==> src/rtl/fetch_pkg.sv <==
// Fetch stage shared types, constants and helpers.
package fetch_pkg;

    localparam int unsigned INST_W           = 32;
    localparam logic [31:0] PC_STEP          = 32'd4;
    localparam logic [31:0] DEFAULT_RESET_PC = 32'h8000_0000;

    // One fetch queue entry: the instruction together with the address it came from.
    typedef struct packed {
        logic [31:0]       pc;
        logic [INST_W-1:0] inst;
    } fetch_entry_t;

    // Increment that sticks at all-ones instead of wrapping.
    function automatic logic [31:0] sat_inc(input logic [31:0] val, input logic en);
        if (en && (val != 32'hFFFF_FFFF)) begin
            return val + 32'd1;
        end
        return val;
    endfunction

endpackage

==> src/rtl/fetch_fifo.sv <==
// Small circular fetch queue with a single-cycle flush. Supports enqueue into a full queue
// when a dequeue happens in the same cycle; the caller guarantees deq only when not empty.
module fetch_fifo #(
    parameter int unsigned DEPTH   = 4,
    parameter type         entry_t = logic [63:0]
) (
    input  logic                    clk,
    input  logic                    rst,
    input  logic                    flush,
    input  logic                    enq,
    input  entry_t                  enq_data,
    input  logic                    deq,
    output entry_t                  head,
    output logic [$clog2(DEPTH):0]  count,
    output logic                    full,
    output logic                    empty
);

    localparam int unsigned PW = $clog2(DEPTH);
    localparam int unsigned CW = PW + 1;

    logic [PW-1:0] rd_ptr_q, rd_ptr_d;
    logic [PW-1:0] wr_ptr_q, wr_ptr_d;
    logic [CW-1:0] count_q, count_d;
    entry_t        mem_q [DEPTH];
    entry_t        mem_d [DEPTH];

    // Pointer and occupancy next-state; flush wins over any enqueue/dequeue.
    always_comb begin
        rd_ptr_d = rd_ptr_q;
        wr_ptr_d = wr_ptr_q;
        count_d  = count_q;
        if (flush) begin
            rd_ptr_d = '0;
            wr_ptr_d = '0;
            count_d  = '0;
        end else begin
            if (enq) begin
                wr_ptr_d = wr_ptr_q + PW'(1);
            end
            if (deq) begin
                rd_ptr_d = rd_ptr_q + PW'(1);
            end
            count_d = count_q + CW'(enq) - CW'(deq);
        end
    end

    // Storage write; a full queue overwrites the slot being read out this same cycle.
    always_comb begin
        mem_d = mem_q;
        if (enq && !flush) begin
            mem_d[wr_ptr_q] = enq_data;
        end
    end

    // Control state registers.
    always_ff @(posedge clk) begin
        if (rst) begin
            rd_ptr_q <= '0;
            wr_ptr_q <= '0;
            count_q  <= '0;
        end else begin
            rd_ptr_q <= rd_ptr_d;
            wr_ptr_q <= wr_ptr_d;
            count_q  <= count_d;
        end
    end

    // Entry storage needs no reset: only slots below count are ever observed.
    always_ff @(posedge clk) begin
        mem_q <= mem_d;
    end

    assign head  = mem_q[rd_ptr_q];
    assign count = count_q;
    assign full  = (count_q == CW'(DEPTH));
    assign empty = (count_q == '0);

endmodule

==> src/rtl/fetch_unit.sv <==
// Front-end fetch stage: owns the PC, captures icache hits into a fetch queue and hands
// entries to decode over valid/ready. Redirects flush the queue and restart at the target.
// Optional performance counters are built when FETCH_PERF_EN is defined.
module fetch_unit
    import fetch_pkg::*;
#(
    parameter logic [31:0] RESET_PC = DEFAULT_RESET_PC,
    parameter int unsigned DEPTH    = 4
) (
    input  logic        clk,
    input  logic        rst,
`ifdef FETCH_PERF_EN
    output logic [31:0] perf_miss_cnt,
    output logic [31:0] perf_full_cnt,
    output logic [31:0] perf_redirect_cnt,
`endif
    output logic [31:0] ic_pc,
    input  logic [31:0] ic_inst,
    input  logic        ic_valid,
    input  logic        redirect,
    input  logic [31:0] redirect_pc,
    output logic        out_valid,
    output logic [31:0] out_inst,
    output logic [31:0] out_pc,
    input  logic        out_ready
);

    logic [31:0]            pc_q, pc_d;
    logic                   enq, deq;
    fetch_entry_t           enq_entry;
    fetch_entry_t           fifo_head;
    logic [$clog2(DEPTH):0] fifo_count;
    logic                   fifo_full, fifo_empty;

    // Handshake decode; redirect hides the head so no dequeue is reported that cycle.
    always_comb begin
        out_valid = !fifo_empty && !redirect;
        deq       = out_valid && out_ready;
        enq       = ic_valid && !redirect && (!fifo_full || deq);
        enq_entry = '{pc: pc_q, inst: ic_inst};
        out_pc    = fifo_empty ? '0 : fifo_head.pc;
        out_inst  = fifo_empty ? '0 : fifo_head.inst;
    end

    // PC next-state: redirect target (word aligned), else step on enqueue, else hold.
    always_comb begin
        pc_d = pc_q;
        if (redirect) begin
            pc_d = {redirect_pc[31:2], 2'b00};
        end else if (enq) begin
            pc_d = pc_q + PC_STEP;
        end
    end

    // PC register.
    always_ff @(posedge clk) begin
        if (rst) begin
            pc_q <= RESET_PC;
        end else begin
            pc_q <= pc_d;
        end
    end

    assign ic_pc = pc_q;

    fetch_fifo #(
        .DEPTH   (DEPTH),
        .entry_t (fetch_entry_t)
    ) u_fifo (
        .clk      (clk),
        .rst      (rst),
        .flush    (redirect),
        .enq      (enq),
        .enq_data (enq_entry),
        .deq      (deq),
        .head     (fifo_head),
        .count    (fifo_count),
        .full     (fifo_full),
        .empty    (fifo_empty)
    );

    // Occupancy is only needed as full/empty here; target low bits are dropped by alignment.
    logic unused_sig;
    assign unused_sig = ^{fifo_count, redirect_pc[1:0]};

`ifdef FETCH_PERF_EN
    logic [31:0] miss_cnt_q, miss_cnt_d;
    logic [31:0] full_cnt_q, full_cnt_d;
    logic [31:0] redir_cnt_q, redir_cnt_d;

    // Saturating event counters: icache misses, stalls on a full queue, redirects.
    always_comb begin
        miss_cnt_d  = sat_inc(miss_cnt_q, !ic_valid && !redirect);
        full_cnt_d  = sat_inc(full_cnt_q, fifo_full && !deq && ic_valid && !redirect);
        redir_cnt_d = sat_inc(redir_cnt_q, redirect);
    end

    // Counter registers.
    always_ff @(posedge clk) begin
        if (rst) begin
            miss_cnt_q  <= '0;
            full_cnt_q  <= '0;
            redir_cnt_q <= '0;
        end else begin
            miss_cnt_q  <= miss_cnt_d;
            full_cnt_q  <= full_cnt_d;
            redir_cnt_q <= redir_cnt_d;
        end
    end

    assign perf_miss_cnt     = miss_cnt_q;
    assign perf_full_cnt     = full_cnt_q;
    assign perf_redirect_cnt = redir_cnt_q;
`endif

endmodule
==> config.mk <==
export PLATFORM = ihp-sg13g2
export DESIGN_NAME = fetch_unit
export DESIGN_NICKNAME = d
export VERILOG_FILES = /design/src/rtl/fetch_pkg.sv /design/src/rtl/fetch_fifo.sv /design/src/rtl/fetch_unit.sv
export SDC_FILE = /design/constraint.sdc
export NUM_CORES = 1
export LEC_CHECK = 0
export BUFFER_PORTS_ARGS = -buffer_cell sg13g2_buf_2
export CAP_MARGIN = 20
export CORE_MARGIN = 25
export CORE_UTILIZATION = 57
export DETAILED_ROUTE_END_ITERATION = 12
export PLACE_DENSITY = 0.8
export SYNTH_ARGS = -nofsm -noshare
export SYNTH_HDL_FRONTEND = slang
export SYNTH_SLANG_ARGS = --single-unit
==> constraint.sdc <==
create_clock -name clk -period 2.6 [get_ports clk]
set_input_delay 0.39 -clock clk [delete_from_list [all_inputs] [get_ports clk]]
set_output_delay 0.39 -clock clk [all_outputs]
set_load 0.005 [all_outputs]
==> impl_metrics.csv, run 1 <==
group,metric,value,unit
cts,cts_tree,"built",
power,internal-power,9720,uW
global_routing,grt_first_pass_wirelength,69800,um
hold_path,hold_path_class,"in2reg",
setup_path,crit_fanout,8,
sta,setup_viol,0,
cts,cts.sinks,285,
sta,worst_slew_margin_rel,75.6,%
setup_path,worstSetupStartpointType,"register",
power,switching_share,15.7,%
global_routing,antenna_found_initial,0,
logic_synthesis,syn-cell-area,0.0258,mm^2
logic_synthesis,yosys_most_used_dff,"dfrbpq_1",
layout,final_nets,1566,
logic_synthesis,yosys_register_bits,285,
power,ir_drop,3.34,mV
cts,cts_setup_buffers,0,
power,clock_power_share,33.0,%
sta,timing.hold.ws,265,ps
setup_path,arrival,1720,ps
setup_path,rrSetupSlack,780,ps
sta,fanout_violations,0,
logic_synthesis,avgSynthCellArea,25.8,um^2
placement,gp_congestion,0.530,
logic_synthesis,syn_inst,1000,
setup_path,cpMostUsedCell,"buf_2",
cts,clkTransAtPathRegs,30,ps
sta,slew_violations,0,
cts,insertion_delay,300,ps
drt,routed_wl,45700,um
cts,clockBufferDepth,3,
drt,first_iter_violations,455,
drt,wire_per_inst,30.5,um
drt,viasPerCell,5.75,
floorplanning,die-area,0.0690,mm^2
floorplanning,initial_core_util,58.5,%
floorplanning,rows,55,
global_routing,grt_max_degree,9,
global_routing,grt_pass1_vias,9536,
setup_path,cp-end-kind,"primary output",
sta,tns,0,ps
global_routing,grt_overflow,0,
layout,regArea,0.0140,mm^2
power,pwr-share-seq,59.4,%
cts,cts_resized,0,
floorplanning,die_w,263,um
cts,cts_buffers,45,
setup_path,slowest_stage,"buf_1",
layout,multi_input_area,0.00978,mm^2
setup_path,r2r-start,"ic_pc[3]$_SDFFE_PP0P_",
power,leakage,1.08,uW
drt,dr.pass1.iters,4,
floorplanning,die_h,263,um
setup_path,cp_cell_sequence,"buf_2, buf_1, mux4_1, nor2b_1, buf_2",
sta,period_minus_slack,2110,ps
power,p_comb_share,7.6,%
drt,num_vias,8620,
placement,numPortBuffers,159,
global_routing,track_usage,8.67,%
setup_path,crit_required,2210,ps
floorplanning,tap_cells,0,
layout,drive_gt1_share,15.6,%
power,power,11500,uW
layout,area_delta_synth_final,17.3,%
cts,htree_levels,3,
setup_path,critPathKind,"reg2out",
sta,tightest_slew,612,ps
setup_path,cp.depth,5,
sta,finalClockSkew,5.40,ps
setup_path,crit_family,"buffers and inverters",
cts,cts_root_buffer,"buf_8",
logic_synthesis,yosysSeqAreaShare,54.1,%
drt,drc,0,
drt,ant_nets,0,
status,status,"finished clean",
power,power_density,381,mW/mm^2
run,cap_viol_max_count,0,
setup_path,rr_worst_depth,5,
setup_path,crit_end,"out_pc[5]",
power,power.switching,1810,uW
floorplanning,ioPinCount,166,
logic_synthesis,yosysUniqueCellTypes,36,
layout,num_antenna_cells,0,
setup_path,cp-startpoint,"u_fifo.rd_ptr_q[0]$_SDFFE_PP0P_",
placement,dp.final_hpwl,35000,um
layout,fillers,1915,
setup_path,worst-path-buf-inv,3,
sta,hold_violations,0,
floorplanning,fp.coreArea,0.0441,mm^2
logic_synthesis,synth_warnings,1,
cts,cts_hold_buf,0,
layout,layout_common_cells,"dfrbpq_1, tiehi, mux2_1, buf_2, buf_1",
sta,fin_crit_sh,81.1,%
sta,rsz0062_at_grt,"false",
setup_path,worstReg2RegEnd,"ic_pc[15]$_SDFFE_PP0P_",
setup_path,max_stage_delay,400,ps
sta,max_freq,474,MHz
synth_stat cells, types with 16 or more instances:
master    instances  area share, %
dfrbpq_1        285             54
a21oi_1          26           0.91
mux2_1          249             18
mux4_1           62            9.2
buf_8            34            3.1
buf_4            17           0.96
nor2_1           26           0.73
buf_1            32           0.90
nor3_1           21           0.74
buf_2            17           0.60
nor2b_1          67            2.4
nand3_1          17           0.60
o21ai_1          16           0.56
worst min path at each step:
stage / depth (start not counted) / start / to / slack, ps
floorplan: 1 / u_fifo.mem_q[192]$_DFFE_PP_ / u_fifo.mem_q[192]$_DFFE_PP_ / 300
global placement: 1 / u_fifo.mem_q[81]$_DFFE_PP_ / u_fifo.mem_q[81]$_DFFE_PP_ / 310
detailed placement: 1 / u_fifo.mem_q[229]$_DFFE_PP_ / u_fifo.mem_q[229]$_DFFE_PP_ / 310
CTS: 3 / redirect_pc[15] / ic_pc[15]$_SDFFE_PP0P_ / 240
global route: 3 / redirect_pc[21] / ic_pc[21]$_SDFFE_PP0P_ / 230
finish: 3 / redirect_pc[18] / ic_pc[18]$_SDFFE_PP0P_ / 260
sequential cells by signal, summed over array words and instances (netlist names):
name and count:
u_fifo.mem_q 248, ic_pc 30, u_fifo.count 3, u_fifo.rd_ptr_q 2, u_fifo.wr_ptr_q 2
worst register-to-register path, stage delays in order, from the launching register on:
cell      delay (ps)
dfrbpq_1         300
and3_1           250
nand4_1          550
nor4_1           270
mux2_1           230
nor3_1            90
power by group through the flow:
| stage | Clock, uW | Combinational, uW | Sequential (uW) |
|---|---|---|---|
| after floorplan | 0 | 744 | 6800 |
| after global placement | 0 | 850 | 6880 |
| after detailed placement | 0 | 870 | 6900 |
| after CTS | 3820 | 880 | 6850 |
| after global routing | 3970 | 963 | 6890 |
| final | 3800 | 879 | 6850 |
cell families after synthesis:
group	Yosys count	share of synthesized area (%)
other	2	0.0563
flip-flops	285	54.1
XOR/XNOR	17	0.957
buffers and inverters	122	7.89
AO/OA/AOI/OAI	43	1.53
AND/OR/NAND/NOR	216	8.43
multiplexers	315	27.0
stage by stage:
stage / instances / utilization [%] / instance area, um^2 / setup WS (ps)
after floorplan: 1287 / - / 27900 / 1160
after global placement: 1450 / 63.9 / 28200 / 411
after detailed placement: 1450 / 63.9 / 28200 / 370
after CTS: 1500 / 68.6 / 30200 / 448
after global routing: 1500 / 68.6 / 30200 / 346
final: 1500 / 68.6 / 30200 / 490
area by class of cell:
class | instances | area share (%)
repair buffers | 275 | 7.61
multi-input cells | 591 | 32.3
tie cells | 289 | 6.94
clock buffers | 50 | 6.78
inverters | 10 | 0.180
flip-flops and latches | 285 | 46.2
routing by layer:
metal	share of wire (%)	up-vias	GRT usage (%)	wire length (um)
Metal1	-	4604	-	-
Metal2	54	3893	21.5	24800
Metal3	44	121	13.8	20100
Metal4	1.8	2	0.131	843
Metal5	0.0044	-	0	2
(Power assumes the default switching activity.)
==> inputs of run 2 (changes only) <==
==> constraint.sdc (replaced) <==
create_clock -name clk -period 2.2 [get_ports clk]
set_input_delay 0.33 -clock clk [delete_from_list [all_inputs] [get_ports clk]]
set_output_delay 0.33 -clock clk [all_outputs]
set_load 0.005 [all_outputs]
==> run 2 against run 1 <==
Worst hold slack got worse by 60 ps. Worst setup slack worse by 190 ps. Sequential power rose by 18%. Critical path depth is the same. Clock skew is 1.3 ps higher. Sequential share of layout area is 0.20 points lower. Largest power group unchanged. Via count is essentially flat. Critical path type unchanged.
==> impl_metrics.csv, run 2 (synthesis gave the netlist of run 1 again) <==
group,metric,value,unit
setup_path,crit_required,1870,ps
setup_path,rr_worst_depth,6,
status,status,"finished clean",
placement,dpl.cell_count,1459,
drt,drc,0,
sta,tightest_slew,419,ps
layout,layout_common_cells,"dfrbpq_1, tiehi, mux2_1, buf_2, buf_1",
floorplanning,tap_cells,0,
drt,wire_per_inst,30.7,um
sta,finalClockSkew,6.75,ps
sta,slew_violations,0,
sta,rsz0062_at_grt,"false",
power,power_density,449,mW/mm^2
floorplanning,rows,55,
floorplanning,die_h,263,um
layout,final_core_util,68.9,%
placement,numPortBuffers,159,
layout,largest_reg_flops,248,
power,power,13600,uW
setup_path,r2r-start,"ic_pc[7]$_SDFFE_PP0P_",
setup_path,crit_fanout,8,
sta,tns,0,ps
layout,area_delta_synth_final,17.8,%
cts,insertion_delay,300,ps
global_routing,grt_max_degree,9,
cts,clkTransAtPathRegs,30,ps
floorplanning,initial_core_util,58.5,%
setup_path,cp-end-kind,"primary output",
setup_path,rrSetupSlack,600,ps
placement,dp.final_hpwl,35800,um
sta,fanout_violations,0,
sta,period_minus_slack,1900,ps
layout,drive_gt1_share,16.4,%
drt,routed_wl,46400,um
layout,regArea,0.0140,mm^2
sta,hold_violations,0,
setup_path,critPathKind,"reg2out",
drt,num_vias,8622,
layout,fillers,1885,
cts,cts_tree,"built",
sta,max_freq,527,MHz
cts,cts_root_buffer,"buf_8",
global_routing,grt_pass1_vias,9380,
layout,final_nets,1575,
cts,htree_levels,3,
setup_path,worstSetupStartpointType,"register",
drt,ant_nets,0,
global_routing,antenna_found_initial,0,
floorplanning,die-area,0.0690,mm^2
cts,clockBufferDepth,3,
placement,gp_congestion,0.537,
cts,cts_buffers,45,
global_routing,grt_overflow,0,
setup_path,arrival,1570,ps
cts,cts_resized,0,
cts,cts.sinks,285,
hold_path,hold_path_class,"in2reg",
hold_path,hold_path.startpoint,"redirect_pc[18]",
hold_path,holdPathEnd,"ic_pc[18]$_SDFFE_PP0P_",
drt,viasPerCell,5.71,
layout,stdcell_count,1509,
run,cap_viol_max_count,0,
setup_path,worstReg2RegEnd,"ic_pc[17]$_SDFFE_PP0P_",
cts,cts_setup_buffers,0,
global_routing,grt_first_pass_wirelength,70000,um
hold_path,min_path_cells,3,
global_routing,track_usage,8.74,%
floorplanning,ioPinCount,166,
cts,cts_hold_buf,0,
drt,dr.pass1.iters,4,
floorplanning,fp.coreArea,0.0441,mm^2
sta,fin_crit_sh,86.3,%
layout,num_antenna_cells,0,
sta,worst_slew_margin_rel,83.3,%
power,leakage,1.08,uW
sta,timing.hold.ws,205,ps
sta,setup_viol,0,
layout,regMostFlops,"u_fifo.mem_q",
floorplanning,die_w,263,um
power,ir_drop,3.16,mV
drt,first_iter_violations,475,
layout,multi_input_area,0.00978,mm^2
==> run 2: cell type report <==
class | count | area share [%]
clock buffers | 50 | 6.75
repair buffers | 284 | 8.01
flip-flops and latches | 285 | 46.0
multi-input cells | 591 | 32.2
inverters | 10 | 0.179
tie cells | 289 | 6.91
==> run 2: critical path, cell delays in order (launching register included) <==
cell and delay (ps):
dfrbpq_1 320, buf_2 190, buf_1 260, mux4_1 320, nor2b_1 90, buf_2 80
==> run 2: worst max-delay path by stage <==
stage	from	end	slack (ps)	cells past startpoint
2_1_floorplan	redirect	u_fifo.mem_q[100]$_DFFE_PP_	820	9
3_3_place_gp	redirect	u_fifo.mem_q[39]$_DFFE_PP_	350	8
3_5_place_dp	redirect	u_fifo.mem_q[136]$_DFFE_PP_	330	8
4_1_cts	u_fifo.rd_ptr_q[0]$_SDFFE_PP0P_	out_inst[5]	220	5
5_1_grt	u_fifo.rd_ptr_q[0]$_SDFFE_PP0P_	out_inst[5]	150	5
6_report	u_fifo.rd_ptr_q[0]$_SDFFE_PP0P_	out_inst[5]	300	5
==> run 2: power by group <==
part | internal [uW] | switching (uW)
logic | 671 | 378
clock network | 2960 | 1530
registers | 7850 | 242
==> run 2: layer usage <==
| layer | vias up | global-route usage (%) | routed length [um] |
|---|---|---|---|
| Metal1 | 4622 | - | - |
| Metal2 | 3878 | 22.3 | 25300 |
| Metal3 | 120 | 13.5 | 19900 |
| Metal4 | 2 | 0.112 | 1120 |
| Metal5 | - | 0 | 28 |
==> run 2: stage by stage <==
step / worst slack [ps] / area, um^2
after floorplan: 822 / 27900
after global placement: 346 / 28300
after detailed placement: 332 / 28300
after CTS: 223 / 30400
after global routing: 151 / 30400
final: 301 / 30400
==> inputs of run 3 (changes only) <==
--- a/config.mk
+++ b/config.mk
@@ -5,12 +5,13 @@
 export SDC_FILE = /design/constraint.sdc
 export NUM_CORES = 1
 export LEC_CHECK = 0
+export ABC_AREA = 1
 export BUFFER_PORTS_ARGS = -buffer_cell sg13g2_buf_2
 export CAP_MARGIN = 20
-export CORE_MARGIN = 25
+export CORE_MARGIN = 20
 export CORE_UTILIZATION = 57
 export DETAILED_ROUTE_END_ITERATION = 12
-export PLACE_DENSITY = 0.8
+export PLACE_DENSITY = 0.81
 export SYNTH_ARGS = -nofsm -noshare
 export SYNTH_HDL_FRONTEND = slang
 export SYNTH_SLANG_ARGS = --single-unit
==> run 3 against run 2 <==
Final area increased by 3.2%. Global-route usage increased by 1.9 points. Sequential power fell by 5.1%. Clock skew rose by 2.1 ps. Cell count up 46%. Critical endpoint is now ic_pc[29]$_SDFFE_PP0P_. Largest cell class unchanged. Largest power group unchanged.
==> impl_metrics.csv, run 3 <==
group,metric,value,unit
status,status,"finished clean",
setup_path,worstReg2RegEnd,"ic_pc[29]$_SDFFE_PP0P_",
layout,regMostFlops,"u_fifo.mem_q",
logic_synthesis,yosys_register_bits,285,
hold_path,holdPathEnd,"ic_pc[11]$_SDFFE_PP0P_",
power,internal-power,10900,uW
layout,final_nets,2275,
global_routing,grt_first_pass_wirelength,79700,um
floorplanning,rows,54,
drt,ant_nets,0,
sta,setup_viol,0,
hold_path,hold_path_class,"in2reg",
logic_synthesis,synthTopCellsByCount,"o21ai_1, nand2_1, dfrbpq_1",
sta,finalClockSkew,8.85,ps
sta,worst_slew_margin_rel,85.9,%
hold_path,min_path_cells,3,
global_routing,grt_overflow,0,
sta,tns,0,ps
cts,clockBufferDepth,3,
power,power_density,414,mW/mm^2
layout,layout_common_cells,"o21ai_1, nand2_1, tiehi, dfrbpq_1, buf_1",
cts,clkTransAtPathRegs,30,ps
layout,area_delta_synth_final,25.8,%
placement,numPortBuffers,159,
global_routing,use_metal3,15.7,%
drt,num_vias,12300,
global_routing,antenna_found_initial,0,
power,power.switching,2110,uW
logic_synthesis,yosys_most_used_dff,"dfrbpq_1",
sta,tightest_slew,354,ps
power,ir_drop,8.01,mV
placement,gp_congestion,0.530,
layout,final_core_util,73.6,%
sta,slew_violations,0,
floorplanning,tap_cells,0,
sta,rsz0062_at_grt,"true",
floorplanning,fp.coreArea,0.0426,mm^2
sta,layout_setup_ws,51.0,ps
setup_path,worstSetupStartpointType,"register",
floorplanning,die_h,249,um
logic_synthesis,avgSynthCellArea,15.4,um^2
logic_synthesis,yosysUniqueCellTypes,25,
sta,hold_violations,0,
power,pwr-share-seq,59.2,%
setup_path,crit_required,2380,ps
global_routing,busiest_layer,"Metal2",
placement,dp.final_hpwl,38500,um
layout,final_common_cell,"o21ai_1",
layout,num_antenna_cells,0,
layout,drive_gt1_share,11.8,%
logic_synthesis,synthTopCellsByArea,"dfrbpq_1, o21ai_1, nand2_1",
setup_path,crit_fanout,4,
setup_path,rr_worst_depth,15,
run,cap_viol_max_count,0,
logic_synthesis,yosysMostFrequentCell,"o21ai_1",
setup_path,cp-end-kind,"register",
global_routing,grt_use_metal2,27.8,%
cts,cts_hold_buf,0,
sta,fin_crit_sh,97.7,%
global_routing,track_usage,10.6,%
sta,fanout_violations,0,
global_routing,grtUsagemetal4,0.297,%
cts,cts_buffers,45,
global_routing,grt_pass1_vias,12400,
logic_synthesis,syn_inst,1614,
setup_path,rrSetupSlack,50,ps
logic_synthesis,netlist.area_leader.share,56.0,%
floorplanning,ioPinCount,166,
global_routing,grt_max_degree,9,
power,clock_power_share,34.5,%
sta,timing.hold.ws,264,ps
cts,cts_tree,"built",
power,switching_share,16.3,%
setup_path,r2r-start,"ic_pc[3]$_SDFFE_PP0P_",
drt,wire_per_inst,22.8,um
logic_synthesis,syn-cell-area,0.0249,mm^2
drt,routed_wl,50500,um
layout,fin_area,0.0314,mm^2
power,leakage,0.884,uW
floorplanning,die-area,0.0621,mm^2
layout,largest_reg_flops,248,
sta,max_freq,465,MHz
hold_path,hold_path.startpoint,"redirect_pc[11]",
drt,first_iter_violations,828,
power,p_comb_share,6.3,%
logic_synthesis,synth_warnings,1,
setup_path,critPathKind,"reg2reg",
cts,cts.sinks,285,
cts,cts_root_buffer,"buf_8",
sta,period_minus_slack,2150,ps
cts,insertion_delay,300,ps
placement,dpl_cell_area,0.0291,mm^2
logic_synthesis,yosysSeqAreaShare,56.0,%
logic_synthesis,yosysTopAreaCell,"dfrbpq_1",
drt,viasPerCell,5.55,
cts,htree_levels,3,
drt,drc,0,
floorplanning,initial_core_util,58.5,%
floorplanning,die_w,249,um
setup_path,arrival,2330,ps
drt,dr.pass1.iters,5,
placement,dpl_worst_slack,-51.6,ps
run 3: worst max path at each step:
stage,cells past startpoint,slack [ps],start,endpoint
after floorplan,15,80,ic_pc[3]$_SDFFE_PP0P_,ic_pc[28]$_SDFFE_PP0P_
after global placement,14,20,ic_pc[4]$_SDFFE_PP0P_,ic_pc[27]$_SDFFE_PP0P_
after detailed placement,14,-50,ic_pc[4]$_SDFFE_PP0P_,ic_pc[25]$_SDFFE_PP0P_
after CTS,14,5,ic_pc[4]$_SDFFE_PP0P_,ic_pc[25]$_SDFFE_PP0P_
after global routing,15,-130,ic_pc[3]$_SDFFE_PP0P_,ic_pc[28]$_SDFFE_PP0P_
final,15,50,ic_pc[3]$_SDFFE_PP0P_,ic_pc[29]$_SDFFE_PP0P_
run 3: layout make-up:
type / instances / area [um^2]
Fill cell: 1974 / 11300
Inverter: 145 / 807
Tie cell: 289 / 2100
Multi-Input combinational cell: 1060 / 9280
Sequential cell: 285 / 14000
Clock buffer: 50 / 2050
Timing Repair Buffer: 380 / 3160
run 3: repair_timing:
item / in CTS / in global routing
gates resized for setup: 0 / 13
setup buffers: 8 / 17
pin swaps: 4 / 12
endpoints found under the setup margin: 5 / 27
run 3: stage by stage:
stage          std cells  total power, uW
6_report            2209            13000
5_1_grt             2209            13300
4_1_cts             2195            13000
3_5_place_dp        2137             8520
3_3_place_gp        2135             8480
2_1_floorplan       1901             8220
run 3: critical path: stages (launching register included):
cell      delay (ps)
dfrbpq_1         190
nand2_2           60
nor3_2           130
nand4_1          180
nor3_2           140
nand4_1          160
nor3_2           140
nand4_1          170
nor3_2           160
nand3_1          110
buf_4            100
nor3_2           170
buf_1            120
nand3_1           70
nand3_1           50
a21oi_1           60
run 3: routing by layer:
| metal | wire length [um] | vias up |
|---|---|---|
| Metal4 | 1820 | 0 |
| Metal2 | 27700 | 5452 |
| Metal3 | 20900 | 326 |
| Metal5 | 0 | - |
| Metal1 | - | 6474 |
run 3: power groups by stage:
stage                     combinational [uW]  clock (uW)  sequential, uW
after detailed placement                 791           0            7730
after floorplan                          540           0            7680
after CTS                                801        4510            7680
after global placement                   761           0            7710
final                                    819        4480            7680
after global routing                     921        4700            7700
run 3: logic make-up after synthesis:
group	share of synthesized area (%)
other cells	0.0582
compound gates	18.7
flops	56.0
xor+xnor	0.699
simple gates	17.7
buf+inv	6.83
